**config.mk**
```make
export PLATFORM = asap7
export DESIGN_NAME = past_history_monitor
export DESIGN_NICKNAME = d
export VERILOG_FILES = /design/src/rtl/past_history_monitor.sv
export SDC_FILE = /design/constraint.sdc
export NUM_CORES = 1
export LEC_CHECK = 0
export ABC_AREA = 1
export BUFFER_PORTS_ARGS = -buffer_cell BUFx2_ASAP7_75t_R
export CORE_AREA = 1 1 17.2 17.4
export CORNER = BC
export DETAILED_ROUTE_END_ITERATION = 10
export DIE_AREA = 0 0 18.2 18.4
export HOLD_SLACK_MARGIN = 3.0
export SYNTH_ARGS = -nofsm -noshare
export SYNTH_HDL_FRONTEND = slang
export SYNTH_SLANG_ARGS = --single-unit
```
**constraint.sdc**
```tcl
# times in ps, capacitances in fF
create_clock -name clk -period 575 [get_ports clk]
set_input_delay 86.25 -clock clk [delete_from_list [all_inputs] [get_ports clk]]
set_output_delay 86.25 -clock clk [all_outputs]
set_load 0.5 [all_outputs]
```
**src/rtl/past_history_monitor.sv**
```systemverilog
// past_history_monitor
// --------------------
// Multi-channel sample-history buffer with a built-in expected-value checker.
// It keeps the last DEPTH enabled samples of each of CHANNELS input streams.
// Any tap can be read back, which gives synthesised logic the same view that
// $past(data, k) gives a formal property. A caller-supplied expected value is
// compared against the selected tap, and failed comparisons are counted.
//
// Parameters:
//   WIDTH    - bits per channel sample
//   DEPTH    - history stages per channel (>= 1)
//   CHANNELS - number of independent input streams (>= 1)
//
// Ports:
//   clk            in   sole clock, all state updates on posedge
//   rst            in   synchronous active-high reset
//   en             in   sample strobe, history shifts only when high
//   data           in   channel c at bits [c*WIDTH +: WIDTH]
//   chan_sel       in   channel selected for tap readout
//   tap_sel        in   tap index, 0 = most recent stored sample
//   tap_data       out  combinational read of hist[chan_sel][tap_sel]
//   tap_valid      out  selected tap holds a real sample since reset
//   fill           out  stored samples per channel, saturating at DEPTH
//   expect_valid   in   request a comparison this cycle
//   expect_data    in   value expected at the selected tap
//   mismatch       out  registered one-cycle pulse on a failed comparison
//   mismatch_count out  saturating count of mismatches
//
// Optional feature macro: PAST_HISTORY_MONITOR_ASSERT_EN compiles in
// concurrent properties describing the history, fill and checker behaviour.

module past_history_monitor #(
  parameter int WIDTH    = 8,
  parameter int DEPTH    = 4,
  parameter int CHANNELS = 2,
  localparam int CW = (CHANNELS > 1) ? $clog2(CHANNELS) : 1,
  localparam int TW = (DEPTH > 1) ? $clog2(DEPTH) : 1,
  localparam int FW = $clog2(DEPTH + 1)
) (
  input  logic                      clk,
  input  logic                      rst,
  input  logic                      en,
  input  logic [CHANNELS*WIDTH-1:0] data,
  input  logic [CW-1:0]             chan_sel,
  input  logic [TW-1:0]             tap_sel,
  output logic [WIDTH-1:0]          tap_data,
  output logic                      tap_valid,
  output logic [FW-1:0]             fill,
  input  logic                      expect_valid,
  input  logic [WIDTH-1:0]          expect_data,
  output logic                      mismatch,
  output logic [15:0]               mismatch_count
);

  logic [WIDTH-1:0] r_hist [CHANNELS][DEPTH];
  logic [FW-1:0]    r_fill;
  logic             r_mismatch;
  logic [15:0]      r_count;

  logic             w_chanOk;
  logic             w_tapOk;
  logic             w_tapValid;
  logic [WIDTH-1:0] w_tapData;
  logic             w_mismatchNext;

  // Shift register per channel; all channels advance together on en.
  // fill saturates at DEPTH so tap_valid knows how many stages are real.
  always_ff @(posedge clk) begin
    if (rst) begin
      for (int c = 0; c < CHANNELS; c++) begin
        for (int k = 0; k < DEPTH; k++) begin
          r_hist[c][k] <= '0;
        end
      end
      r_fill <= '0;
    end else if (en) begin
      for (int c = 0; c < CHANNELS; c++) begin
        r_hist[c][0] <= data[c*WIDTH +: WIDTH];
        for (int k = 1; k < DEPTH; k++) begin
          r_hist[c][k] <= r_hist[c][k-1];
        end
      end
      if (r_fill != FW'(DEPTH)) begin
        r_fill <= r_fill + 1'b1;
      end
    end
  end

  // Out-of-range selects read as zero and invalid, so non-power-of-two
  // CHANNELS/DEPTH never index past the storage.
  always_comb begin
    w_chanOk   = (32'(chan_sel) < 32'(CHANNELS));
    w_tapOk    = (32'(tap_sel) < 32'(DEPTH));
    w_tapValid = w_chanOk && w_tapOk && (32'(tap_sel) < 32'(r_fill));
    w_tapData  = '0;
    if (w_chanOk && w_tapOk) begin
      w_tapData = r_hist[chan_sel][tap_sel];
    end
  end

  // The comparison uses the pre-shift tap visible this cycle. The counter
  // advances on the same edge that raises mismatch, so both reflect the
  // comparison together one cycle later.
  assign w_mismatchNext = expect_valid && w_tapValid && (expect_data != w_tapData);

  always_ff @(posedge clk) begin
    if (rst) begin
      r_mismatch <= 1'b0;
      r_count    <= '0;
    end else begin
      r_mismatch <= w_mismatchNext;
      if (w_mismatchNext && (r_count != 16'hFFFF)) begin
        r_count <= r_count + 16'd1;
      end
    end
  end

  assign tap_data       = w_tapData;
  assign tap_valid      = w_tapValid;
  assign fill           = r_fill;
  assign mismatch       = r_mismatch;
  assign mismatch_count = r_count;

`ifdef PAST_HISTORY_MONITOR_ASSERT_EN
  for (genvar gc = 0; gc < CHANNELS; gc++) begin : g_chanProps
    a_head: assert property (@(posedge clk) disable iff (rst)
      en |=> r_hist[gc][0] == $past(data[gc*WIDTH +: WIDTH]));
    for (genvar gk = 1; gk < DEPTH; gk++) begin : g_tapProps
      a_shift: assert property (@(posedge clk) disable iff (rst)
        en |=> r_hist[gc][gk] == $past(r_hist[gc][gk-1]));
    end
  end

  a_fillHold: assert property (@(posedge clk) disable iff (rst)
    !en |=> $stable(r_fill));
  a_fillMax: assert property (@(posedge clk) disable iff (rst)
    32'(r_fill) <= 32'(DEPTH));
  a_mismatchCause: assert property (@(posedge clk) disable iff (rst)
    r_mismatch |-> $past(expect_valid));
  // The first cycle out of reset has no meaningful previous count.
  a_countMono: assert property (@(posedge clk) disable iff (rst)
    !$past(rst) |-> r_count >= $past(r_count));
  c_mismatch: cover property (@(posedge clk) disable iff (rst) r_mismatch);
`endif

endmodule

```
# Word-level counts from Yosys, hierarchy flattened
# Memory sizes are Yosys's and may differ from the RTL's.
# Cells that the tools add are included.
[word_totals]
ff_bits = 20
ramBits = 64
wordCells = 40
mem_count = 1
[memory_table]
columns = ["memory", "depth", "word_bits", "read_ports", "rd_clocked_by_memory_dff", "write_ports", "line_no", "text"]
rows = [
  ["r_hist", 2, 32, 3, 0, 2, "55", "logic [WIDTH-1:0] r_hist [CHANNELS][DEPTH];"],
]
[op_classes]
add_sub_neg = 2
order_cmp = 2
n_eq_ne = 3
n_mux = 16
bitwise_logic = 9
n_reduce_logical = 4
[op_table]
columns = ["cell", "count"]
rows = [
  ["$mux 8", 10],
  ["$add 16x1->16 const B", 1],
  ["$bmux 8 s2", 1],
  ["$ne 16x16->1 const B", 1],
  ["$ne 8x8->1", 1],
  ["$or 1x1->1", 8],
  ["$mux 1", 5],
  ["$add 3x1->3 const B", 1],
  ["$ge 3x3->1 const B", 1],
  ["$logic_and 1x1->1", 3],
  ["$lt 2x3->1", 1],
  ["$ne 3x3->1 const B", 1],
  ["$not 2->3", 1],
  ["$reduce_and 2->1", 1],
]

# Depth between registers and ports, before layout
# Gate-level depths: netlist (run 1).
[depth]
ltp_word = 7
ltp_mapped = 14
mapped_depth_nobuf = 12

# Worst setup path before layout (run 1)
# OpenSTA, ideal clock, no wires.
[synth_path]
path_type = "input -> register"
startpoint = "in tap_sel[1]"
endpoint = "reg r_count[10] (netlist: mismatch_count[10])"
setup_time_ps = 13.9
t_arrival_ps = 278.2
t_required_ps = 561.1
setup_slack_ps = 282.9
path_stages = 13
path_buffers = 3
cell_sequence = "BUFx4f > INVx3 > BUFx4f > OAI21x1 > NOR2x1 > OAI21x1 > NAND2x1 > NAND2x1 > NOR2x1 > AOI21x1 > BUFx6f > NAND3x1 > AOI21x1"
[synth_via]
elab_chain_cells = 7
elab_cells_between_ends = 9
classes_between = "order compare (1); eq/ne (1); mux (3); bitwise (1); reduce/logical (3)"
[synth_rtl]
columns = ["item", "line_no", "text"]
rows = [
  ["from (decl)", "45", "input logic [TW-1:0] tap_sel,"],
  ["$not 2->3 (implied by the code)", "97", "w_tapData = r_hist[chan_sel][tap_sel];"],
  ["$bmux 8 s2", "97", ""],
  ["$mux 8 (implied by the code) (2 in a row)", "97", ""],
  ["$ne 8x8->1", "104", "assign w_mismatchNext = expect_valid && w_tapValid && (expect_data != w_tapData);"],
  ["$logic_and 1x1->1 (*)", "104", ""],
  ["$logic_and 1x1->1 (*)", "112", "if (w_mismatchNext && (r_count != 16'hFFFF)) begin"],
  ["to (signal assigned)", "113", "r_count <= r_count + 16'd1;"],
  ["to (decl)", "58", "logic [15:0] r_count;"],
]
# Every way passes the cells marked *; elsewhere a longest branch is shown, timed or not. The select of a mux whose other input is x is not followed.
# A chain may end at the register's enable or synchronous reset.

# Worst setup path in the final report (run 1)
[layout_path]
startpoint = "in tap_sel[0]"
endpoint = "out tap_data[2]"
[layout_via]
elab_chain_cells = 4
[layout_rtl]
columns = ["item", "line_no", "text"]
rows = [
  ["$not 2->3 (implied by the code)", "97", ""],
  ["$bmux 8 s2", "97", ""],
  ["$mux 8 (implied by the code) (2 in a row)", "97", ""],
  ["to (decl)", "46", "output logic [WIDTH-1:0] tap_data,"],
]
# No other way between the ends. The select of a mux whose other input is x is not followed.

==> results of run 1 <==
layout make-up:
cell class / count / area, µm²
Fill cell: 1281 / 178
Multi-Input combinational cell: 393 / 43.6
Sequential cell: 84 / 24.5
Inverter: 116 / 5.19
Timing Repair Buffer: 64 / 4.94
Tap cell: 120 / 3.50
Clock buffer: 11 / 1.43
Clock inverter: 5 / 0.510
metal layers:
layer  GRT usage [%]  part of all wire (%)  vias to the layer above
M5              1.09                   2.2                        0
M7                 0                     0                        -
M1                 -                     -                     2115
M6                 0                     0                        0
M2              13.0                    44                     2731
M4              2.54                   8.1                       29
M3              9.82                    46                      146
power by group through the flow:
stage	Sequential, mW	Clock [mW]	Combinational [mW]
3_5_place_dp	0.239	0	0.0808
4_1_cts	0.230	0.163	0.0809
3_3_place_gp	0.239	0	0.0801
6_report	0.230	0.160	0.0799
2_1_floorplan	0.238	0	0.0696
5_1_grt	0.230	0.168	0.0851
cell families (layout without fill, tap and decap cells):
logic type	after synthesis	count (layout)
DFF	84	84
xor gates and xnor gates	13	13
and+or+nand+nor	172	172
AOI/OAI and AO/OA	208	208
buffers and inverters	153	196
worst max path at each step:
stage	startpoint	endpoint	slack, ps	depth (start not counted)
6_report	tap_sel[0]	tap_data[2]	203	8
5_1_grt	tap_sel[0]	tap_data[4]	192	8
4_1_cts	tap_sel[0]	tap_data[5]	203	8
3_5_place_dp	tap_sel[0]	mismatch_count[15]	167	13
3_3_place_gp	tap_sel[0]	mismatch_count[4]	165	13
2_1_floorplan	tap_sel[1]	mismatch_count[10]	283	13
cell usage after synthesis, drive strengths merged:
cell type / n
INV: 116
NOR2: 87
OR2: 2
AND4: 1
OA21: 1
OAI21: 87
NAND2: 59
OA211: 1
AO22: 64
BUF: 37
DFFHQN: 84
NAND3: 17
AOI211: 1
AO21: 4
XOR2: 13
AOI22: 2
AND2: 2
AOI21: 48
AND3: 4
flip-flops by register name (all words and copies together), names as in the netlist:
signal	count
r_hist	64
mismatch_count	16
fill	3
mismatch	1
metrics by stage:
stage / utilization (%) / hold slack (ps) / setup WS (ps) / power [mW]
after floorplan: - / 44.6 / 283 / 0.308
after global placement: 31.2 / 46.0 / 165 / 0.319
after detailed placement: 31.3 / 46.2 / 167 / 0.320
after CTS: 32.0 / 42.6 / 203 / 0.473
after global routing: 32.0 / 40.7 / 192 / 0.484
final: 32.0 / 44.4 / 203 / 0.469
worst register-to-register path: stages, from the launching register on:
cell	delay, ps
DFFHQNx1	52
NOR2x1	19
NAND2x1	16
NOR2x1	18
AND4x2	21
NAND2x1	15
NOR2x1	17
AND2x2	23
NAND2x2	39
INVx4	35
OAI21x1	25
AOI21x1	11
==> impl_metrics.yaml, run 1 <==
min_path:
  holdPathStages: 2
  worstHoldPathType: "input pin to flip-flop"
  min_from: "data[5]"
  hold-path-endpoint: "r_hist[0][29]"
logic_synthesis:
  synth-seq-cells: 84
  syn_inst: 630
  syn_area_per_cell_um2: 0.123
  synth-compound-area-share_pct: 32.5
  synthAdderAreaFrac_pct: 0
  synth_xor_area_share_pct: 2.69
  syn_nets: 661
  synth_comb_area_leader: "compound AO/OA/AOI/OAI gates"
  ys_seq_area_share_pct: 31.6
  yosys-top-cells-area: "DFFHQNx1 (32%), OAI21x1 (13%), AO22x1 (11%)"
  yosys_warnings: 1
  syn-cell-area_um2: 77.4
  synth_area_leader_cell: "DFFHQNx1"
  synth_simple_gate_area_share_pct: 21.1
  yosysTopAreaCellShare_pct: 31.6
  ys_types: 28
power_and_ir_drop:
  power.leakage_nw: 46.7
  p_sw_mw: 0.146
  switching_share_pct: 31.0
  seq_power_share_pct: 48.9
  power-per-cell-area_nw_per_um2: 5610
  p_clk_share_pct: 34.0
  internal_power_mw: 0.324
  vdd_drop_max_mv: 1.71
  p_comb_share_pct: 17.0
global_route:
  grt_pass1_wl_um: 2310
  gr-total-overflow: 0
  grt_pass1_vias: 4717
  grt_max_degree: 65
  grt.total_usage_pct: 5.36
layout:
  final_cell_mix: "INVx1 (111), NOR2x1 (87), OAI21x1 (87), DFFHQNx1 (84), AO22x1 (64)"
  final_common_cell: "INVx1"
  nets: 699
  final_area_um2: 83.7
  instances_no_fill: 793
  diodes: 0
  area_growth_pct: 8.10
  drive_gt1_share_pct: 15.8
setup_path:
  critPathBufInv: 4
  rrSetupSlack_ps: 281
  slowest_stage: "BUFx3"
  crit_type: "input pin to output port"
  r2r-end: "mismatch_count[8]"
  rr_startpoint: "mismatch_count[0]"
  cp.arrival_ps: 286
  critPathTopFamily: "buffers and inverters"
  endpoint_kind: "output port"
  crit_path_max_fanout: 25
  crit_chain: "BUFx2 -> BUFx3 -> AOI21x1 -> NAND2x1 -> INVx1 -> NOR2x1 -> NOR2x1 -> BUFx2"
  r2r_cells: 11
  start_kind: "input pin"
  max_stage_delay_ps: 55
  cp.required_ps: 489
die:
  die_w_um: 18.2
  start_util_pct: 29.6
  ioPinCount: 60
  placementRows: 60
  core_um2: 262
  dieHeight_um: 18.4
  die-area_um2: 335
place:
  dp_cells: 777
  routabilityCongestion: 0.503
  numPortBuffers: 59
  hpwl_um: 975
  placed_cell_area_um2: 81.8
clock_tree:
  tritoncts: "built"
  postCtsSetupBuffers: 0
  cts_buffer_depth: 2
  path_clk_slew_ps: 23
  clk_latency_ps: 51
  cts.sinks: 84
  cts-root-buf: "BUFx4"
  cts-hold-fix-buffers: 0
  ctsResizeCount: 0
  htreeDepth: 3
  cts_buffers: 9
detailed_routing:
  vias: 5021
  wl_um: 1410
  m3WireLength_um: 651
  dr_wl_m4_um: 114
  dr.pass1.iters: 3
  wl_m2_um: 617
  route.detailed.drc: 0
  wire_per_inst_um: 1.78
  ant_nets: 0
  drt_iter0_drc: 65
  avgViaCountPerCell: 6.33
timing:
  setup_tns_ps: 0
  max_freq_ghz: 2.68
  tightest_slew_ps: 261
  finalCritPeriodShare_pct: 64.8
  slew_headroom_pct: 18.5
  rsz0062_at_grt: "no"
  slew_violations: 0
  fin_worst_skew_ps: 4.36
  setup_viol: 0
  period_needed_ps: 372
  final-hold-violation-count: 0
run:
  cap_violations: 0
run_status:
  outcome: "completed"
(Power assumes the default switching activity.)
==> run 2: changes to the inputs <==
- clock period: 575 -> 380 ps (I/O delays scaled with it)
==> impl_metrics.yaml, run 2 (synthesized netlist as in run 1, its figures left out) <==
clock_tree:
  cts.sinks: 84
  tritoncts: "built"
  ctsResizeCount: 0
  htreeDepth: 3
  cts_buffer_depth: 2
  cts-hold-fix-buffers: 0
  postCtsSetupBuffers: 0
  cts-root-buf: "BUFx4"
  cts_buffers: 9
  path_clk_slew_ps: 22
  clk_latency_ps: 50
setup_path:
  crit_chain: "NOR2x1 -> NAND2x1 -> NOR2x1 -> AND4x2 -> NAND2x1 -> NOR2x1 -> AND2x2 -> NAND2x2 -> INVx4 -> OAI21x1 -> AOI21x1"
  cp.required_ps: 426
  critPathBufInv: 1
  crit_cells: 11
  cpMostUsedCell: "NOR2x1"
  critPathTopFamily: "simple AND/OR/NAND/NOR gates"
  slowest_stage: "DFFHQNx1"
  crit_type: "flip-flop to flip-flop"
  start_kind: "flip-flop"
  r2r_cells: 11
  crit_path_max_fanout: 16
  endpoint_kind: "flip-flop"
  cp.arrival_ps: 337
  max_stage_delay_ps: 51
timing:
  finalCritPeriodShare_pct: 76.7
  max_freq_ghz: 3.43
  fin_worst_skew_ps: 4.40
  setup_viol: 0
  slew_headroom_pct: 58.4
  slew_violations: 0
  setup_tns_ps: 0
  tightest_slew_ps: 133
  period_needed_ps: 291
  final-hold-violation-count: 0
  rsz0062_at_grt: "no"
detailed_routing:
  drt_iter0_drc: 79
  wl_um: 1430
  ant_nets: 0
  route.detailed.drc: 0
  wire_per_inst_um: 1.79
  vias: 5056
  avgViaCountPerCell: 6.34
  dr.pass1.iters: 3
layout:
  drive_gt1_share_pct: 16.4
  final_cell_mix: "INVx1 (111), NOR2x1 (87), OAI21x1 (87), DFFHQNx1 (84), AO22x1 (64)"
  diodes: 0
  final_common_cell: "INVx1"
  top_register: "r_hist"
  largest_register_ffs: 64
  instances_no_fill: 798
  area_growth_pct: 9.47
  nFillCells: 1257
  nets: 704
global_route:
  grt_pass1_wl_um: 2290
  grt.total_usage_pct: 5.32
  grt_pass1_vias: 4652
  grt_max_degree: 65
  gr-total-overflow: 0
min_path:
  worstHoldPathType: "input pin to flip-flop"
  holdPathStages: 2
place:
  routabilityCongestion: 0.512
  dp_cells: 782
  hpwl_um: 1010
  numPortBuffers: 59
die:
  placementRows: 60
  start_util_pct: 29.6
  core_um2: 262
  dieHeight_um: 18.4
  die_w_um: 18.2
  die-area_um2: 335
  ioPinCount: 60
power_and_ir_drop:
  power.leakage_nw: 47.7
  power-per-cell-area_nw_per_um2: 8900
  vdd_drop_max_mv: 2.45
run:
  cap_violations: 0
run_status:
  outcome: "completed"
-- run 2: changes by cell type in the layout (fill, tap and decap cells not counted), sizes merged --
cell  previous run  this run
BUF             75        83
INV            121       118
-- run 2: power by group --
group	internal, mW	switching [mW]	total, mW
registers	0.342	0.00627	0.348
logic	0.0426	0.0789	0.122
clock network	0.158	0.127	0.285
total	0.542	0.212	0.754
-- run 2: worst register-to-register path, delay by kind of cell (launching register included) --
family,cells,stage delay [ps]
AND/OR/NAND/NOR,8,167
flip-flops,1,51
buffers and inverters,1,39
AO/OA/AOI/OAI,2,31
-- run 2: cell type report --
type                       count  area, µm²  area share (%)
sequential                    84       24.5            28.9
clock buffer                  14       2.22            2.61
clock inverter                 2      0.204           0.241
timing repair buffer          69       5.53            6.52
multi-input combinational    393       43.6            51.5
tap                          120       3.50            4.13
inverter                     116       5.19            6.12
-- run 2: stage by stage --
stage / instance area [µm²] / total power, mW / utilization, % / setup WS [ps] / hold WS [ps]
finish: 84.8 / 0.754 / 32.4 / 88.6 / 16.2
global route: 84.8 / 0.776 / 32.4 / 69.8 / 12.8
CTS: 84.8 / 0.761 / 32.4 / 89.0 / 14.9
detailed placement: 82.3 / 0.484 / 31.5 / 50.8 / 46.5
global placement: 82.3 / 0.484 / 31.5 / 54.4 / 46.1
floorplan: 77.4 / 0.466 / - / 117 / 44.6
-- run 2: path summary, 6_finish.rpt --
check | start | endpoint | slack [ps]
hold reg to reg | r_hist[1][27] | r_hist[1][19] | 46
hold / removal | data[1] | r_hist[0][25] | 16
setup reg to reg | mismatch_count[0] | mismatch_count[7] | 89
setup / recovery | mismatch_count[0] | mismatch_count[7] | 89
-- run 2: metal layers --
metal  routed length, µm  track usage [%]  up-vias
M3                   661             9.97      190
M4                   118             2.02       33
M6                     0                0        0
M7                     0                0        -
M2                   617             12.9     2708
M5                    32             1.23        0
M1                     -                -     2125
==> run 3: changes to the inputs <==
- ABC_AREA: 1 -> 0
- CORE_AREA: 1 1 17.2 17.4 -> 1 1 15.9 16.1
- DIE_AREA: 0 0 18.2 18.4 -> 0 0 16.9 17.1
- clock period: 380 -> 295 ps (I/O delays scaled with it)
==> impl_metrics.yaml, run 3 <==
layout:
  final_area_um2: 76.4
  instances_no_fill: 706
  nets: 622
  drive_gt1_share_pct: 44.0
  area_growth_pct: 16.8
  largest_register_ffs: 64
  diodes: 0
  final_common_cell: "NAND2x1"
  final_cell_mix: "NAND2x1 (93), OA211x2 (91), DFFHQNx1 (84), INVx1 (75), BUFx2 (59)"
  nFillCells: 1048
  top_register: "r_hist"
die:
  start_util_pct: 29.7
  placementRows: 55
  ioPinCount: 60
  dieHeight_um: 17.1
  core_um2: 221
  die_w_um: 16.9
  die-area_um2: 289
logic_synthesis:
  yosys-top-cells-area: "DFFHQNx1 (37%), OA211x2 (16%), NAND2x1 (12%)"
  synth_area_leader_cell: "DFFHQNx1"
  syn_nets: 543
  ys_types: 38
  yosysTopAreaCellShare_pct: 37.4
  yosys_warnings: 1
  synth-seq-cells: 84
  ys_top_cells_by_count: "NAND2x1 (93), OA211x2 (91), DFFHQNx1 (84)"
  synthFlopType: "DFFHQNx1"
  syn_area_per_cell_um2: 0.128
  ys_seq_area_share_pct: 37.4
  async_reset_ff_share_pct: 0
  yosysMostFrequentCell: "NAND2x1"
  syn-cell-area_um2: 65.4
  syn_inst: 512
detailed_routing:
  ant_nets: 0
  drt_iter0_drc: 142
  wire_per_inst_um: 1.84
  dr_wl_m4_um: 90
  route.detailed.drc: 0
  wl_um: 1300
  wl_m2_um: 607
  vias: 4593
  dr.pass1.iters: 4
  avgViaCountPerCell: 6.51
  m3WireLength_um: 572
clock_tree:
  htreeDepth: 3
  tritoncts: "built"
  cts.sinks: 84
  cts-root-buf: "BUFx4"
  cts_buffers: 9
  cts-hold-fix-buffers: 0
  cts_buffer_depth: 2
  path_clk_slew_ps: 21
  clk_latency_ps: 48
global_route:
  grt.total_usage_pct: 5.57
  gr-total-overflow: 0
  grt_max_degree: 76
  grt_pass1_wl_um: 2110
  grt_pass1_vias: 4295
run_status:
  outcome: "completed"
setup_path:
  cp.arrival_ps: 326
  max_stage_delay_ps: 42
  crit_chain: "OR5x1 -> OR4x2 -> OR4x2 -> OR2x2 -> OR3x2 -> AND2x4 -> NAND2x2 -> OA211x2"
  start_kind: "flip-flop"
  endpoint_kind: "flip-flop"
  crit_type: "flip-flop to flip-flop"
  cpMostUsedCell: "OR4x2"
  cp.required_ps: 337
  crit_path_max_fanout: 9
  rrSetupSlack_ps: 12
  slowest_stage: "OR5x1"
power_and_ir_drop:
  power.leakage_nw: 49.0
  power-per-cell-area_nw_per_um2: 13400
  vdd_drop_max_mv: 3.73
place:
  hpwl_um: 982
  routabilityCongestion: 0.533
  dp_cells: 690
  placed_cell_area_um2: 73.9
  numPortBuffers: 59
timing:
  setup_viol: 0
  slew_headroom_pct: 53.3
  final-hold-violation-count: 0
  rsz0062_at_grt: "no"
  max_freq_ghz: 3.53
  finalCritPeriodShare_pct: 96.0
  period_needed_ps: 283
  slew_violations: 0
  fin_worst_skew_ps: 3.34
  tightest_slew_ps: 149
min_path:
  worstHoldPathType: "input pin to flip-flop"
run:
  cap_violations: 0
-- run 3: changes by cell type in the layout (fill, tap and decap cells not counted), moves of 8 or more --
cell,before,now
AO22x1,64,1
BUFx3,4,38
NAND3x1,17,0
OA21x2,1,10
OA211x2,1,91
NAND2x1,58,93
XOR2x2,13,2
AO21x1,4,22
OAI21x1,87,3
NOR2x1,87,16
AOI21x1,48,1
AOI211x1,1,9
INVx1,111,75
-- run 3: cell families (layout without fill, tap and decap cells) --
logic type,Yosys count,after routing,synth area share [%]
compound gates,147,147,27.6
xor+xnor,5,5,1.23
fa+ha+maj,1,1,0.201
buf+inv,114,198,10.6
flops,84,84,37.4
simple gates,161,161,23.0
-- run 3: layout make-up --
cell class,instances,area [µm²],area share (%)
inverters,77,3.43,4.48
well taps,110,3.21,4.20
clock buffers,14,2.26,2.96
repair buffers,105,8.79,11.5
flip-flops and latches,84,24.5,32.1
clock inverters,2,0.190,0.248
multi-input cells,314,34.0,44.5
-- run 3: per-layer routing --
layer  vias to the layer above  GRT usage, %  part of all wire (%)
M1                        1904             -                     -
M2                        2465          14.8                    47
M3                         195          9.53                    44
M4                          29          1.66                   6.9
M5                           0          1.47                   2.1
M6                           0             0                     0
M7                           -             0                     0
-- run 3: critical path, delay by kind of cell, from the launching register on --
family,cells,cell delay [ps]
compound gates,1,24
flops,1,41
simple gates,7,208
-- run 3: stage by stage --
stage | util (%) | total power [mW] | worst slack [ps] | setup TNS, ps | hold slack, ps
after CTS | 34.6 | 1.03 | 6.38 | 0 | 7.46
after floorplan | - | 0.626 | 10.4 | 0 | 42.0
final | 34.6 | 1.02 | 11.8 | 0 | 8.90
after global placement | 33.5 | 0.669 | -7.91 | -53.4 | 48.1
after global routing | 34.6 | 1.05 | 4.92 | 0 | 6.87
after detailed placement | 33.5 | 0.670 | -10.9 | -79.7 | 48.3
-- run 3: worst paths after layout --
| check | from | end | cells after the start |
|---|---|---|---|
| hold reg to reg | mismatch_count[0] | mismatch_count[0] | 2 |
| setup / recovery | mismatch_count[4] | mismatch_count[3] | 8 |
| hold / removal | rst | mismatch_count[10] | 2 |
| setup reg to reg | mismatch_count[4] | mismatch_count[3] | 8 |
-- run 3: what timing repair did --
action                                  CTS  global route
setup buffers                             0             0
endpoints found under the setup margin    0             7
resized for setup                         0             1
-- run 3: where the power goes --
part | internal (mW) | switching, mW
logic | 0.0983 | 0.0836
registers | 0.452 | 0.0206
clock network | 0.207 | 0.159
total | 0.756 | 0.264
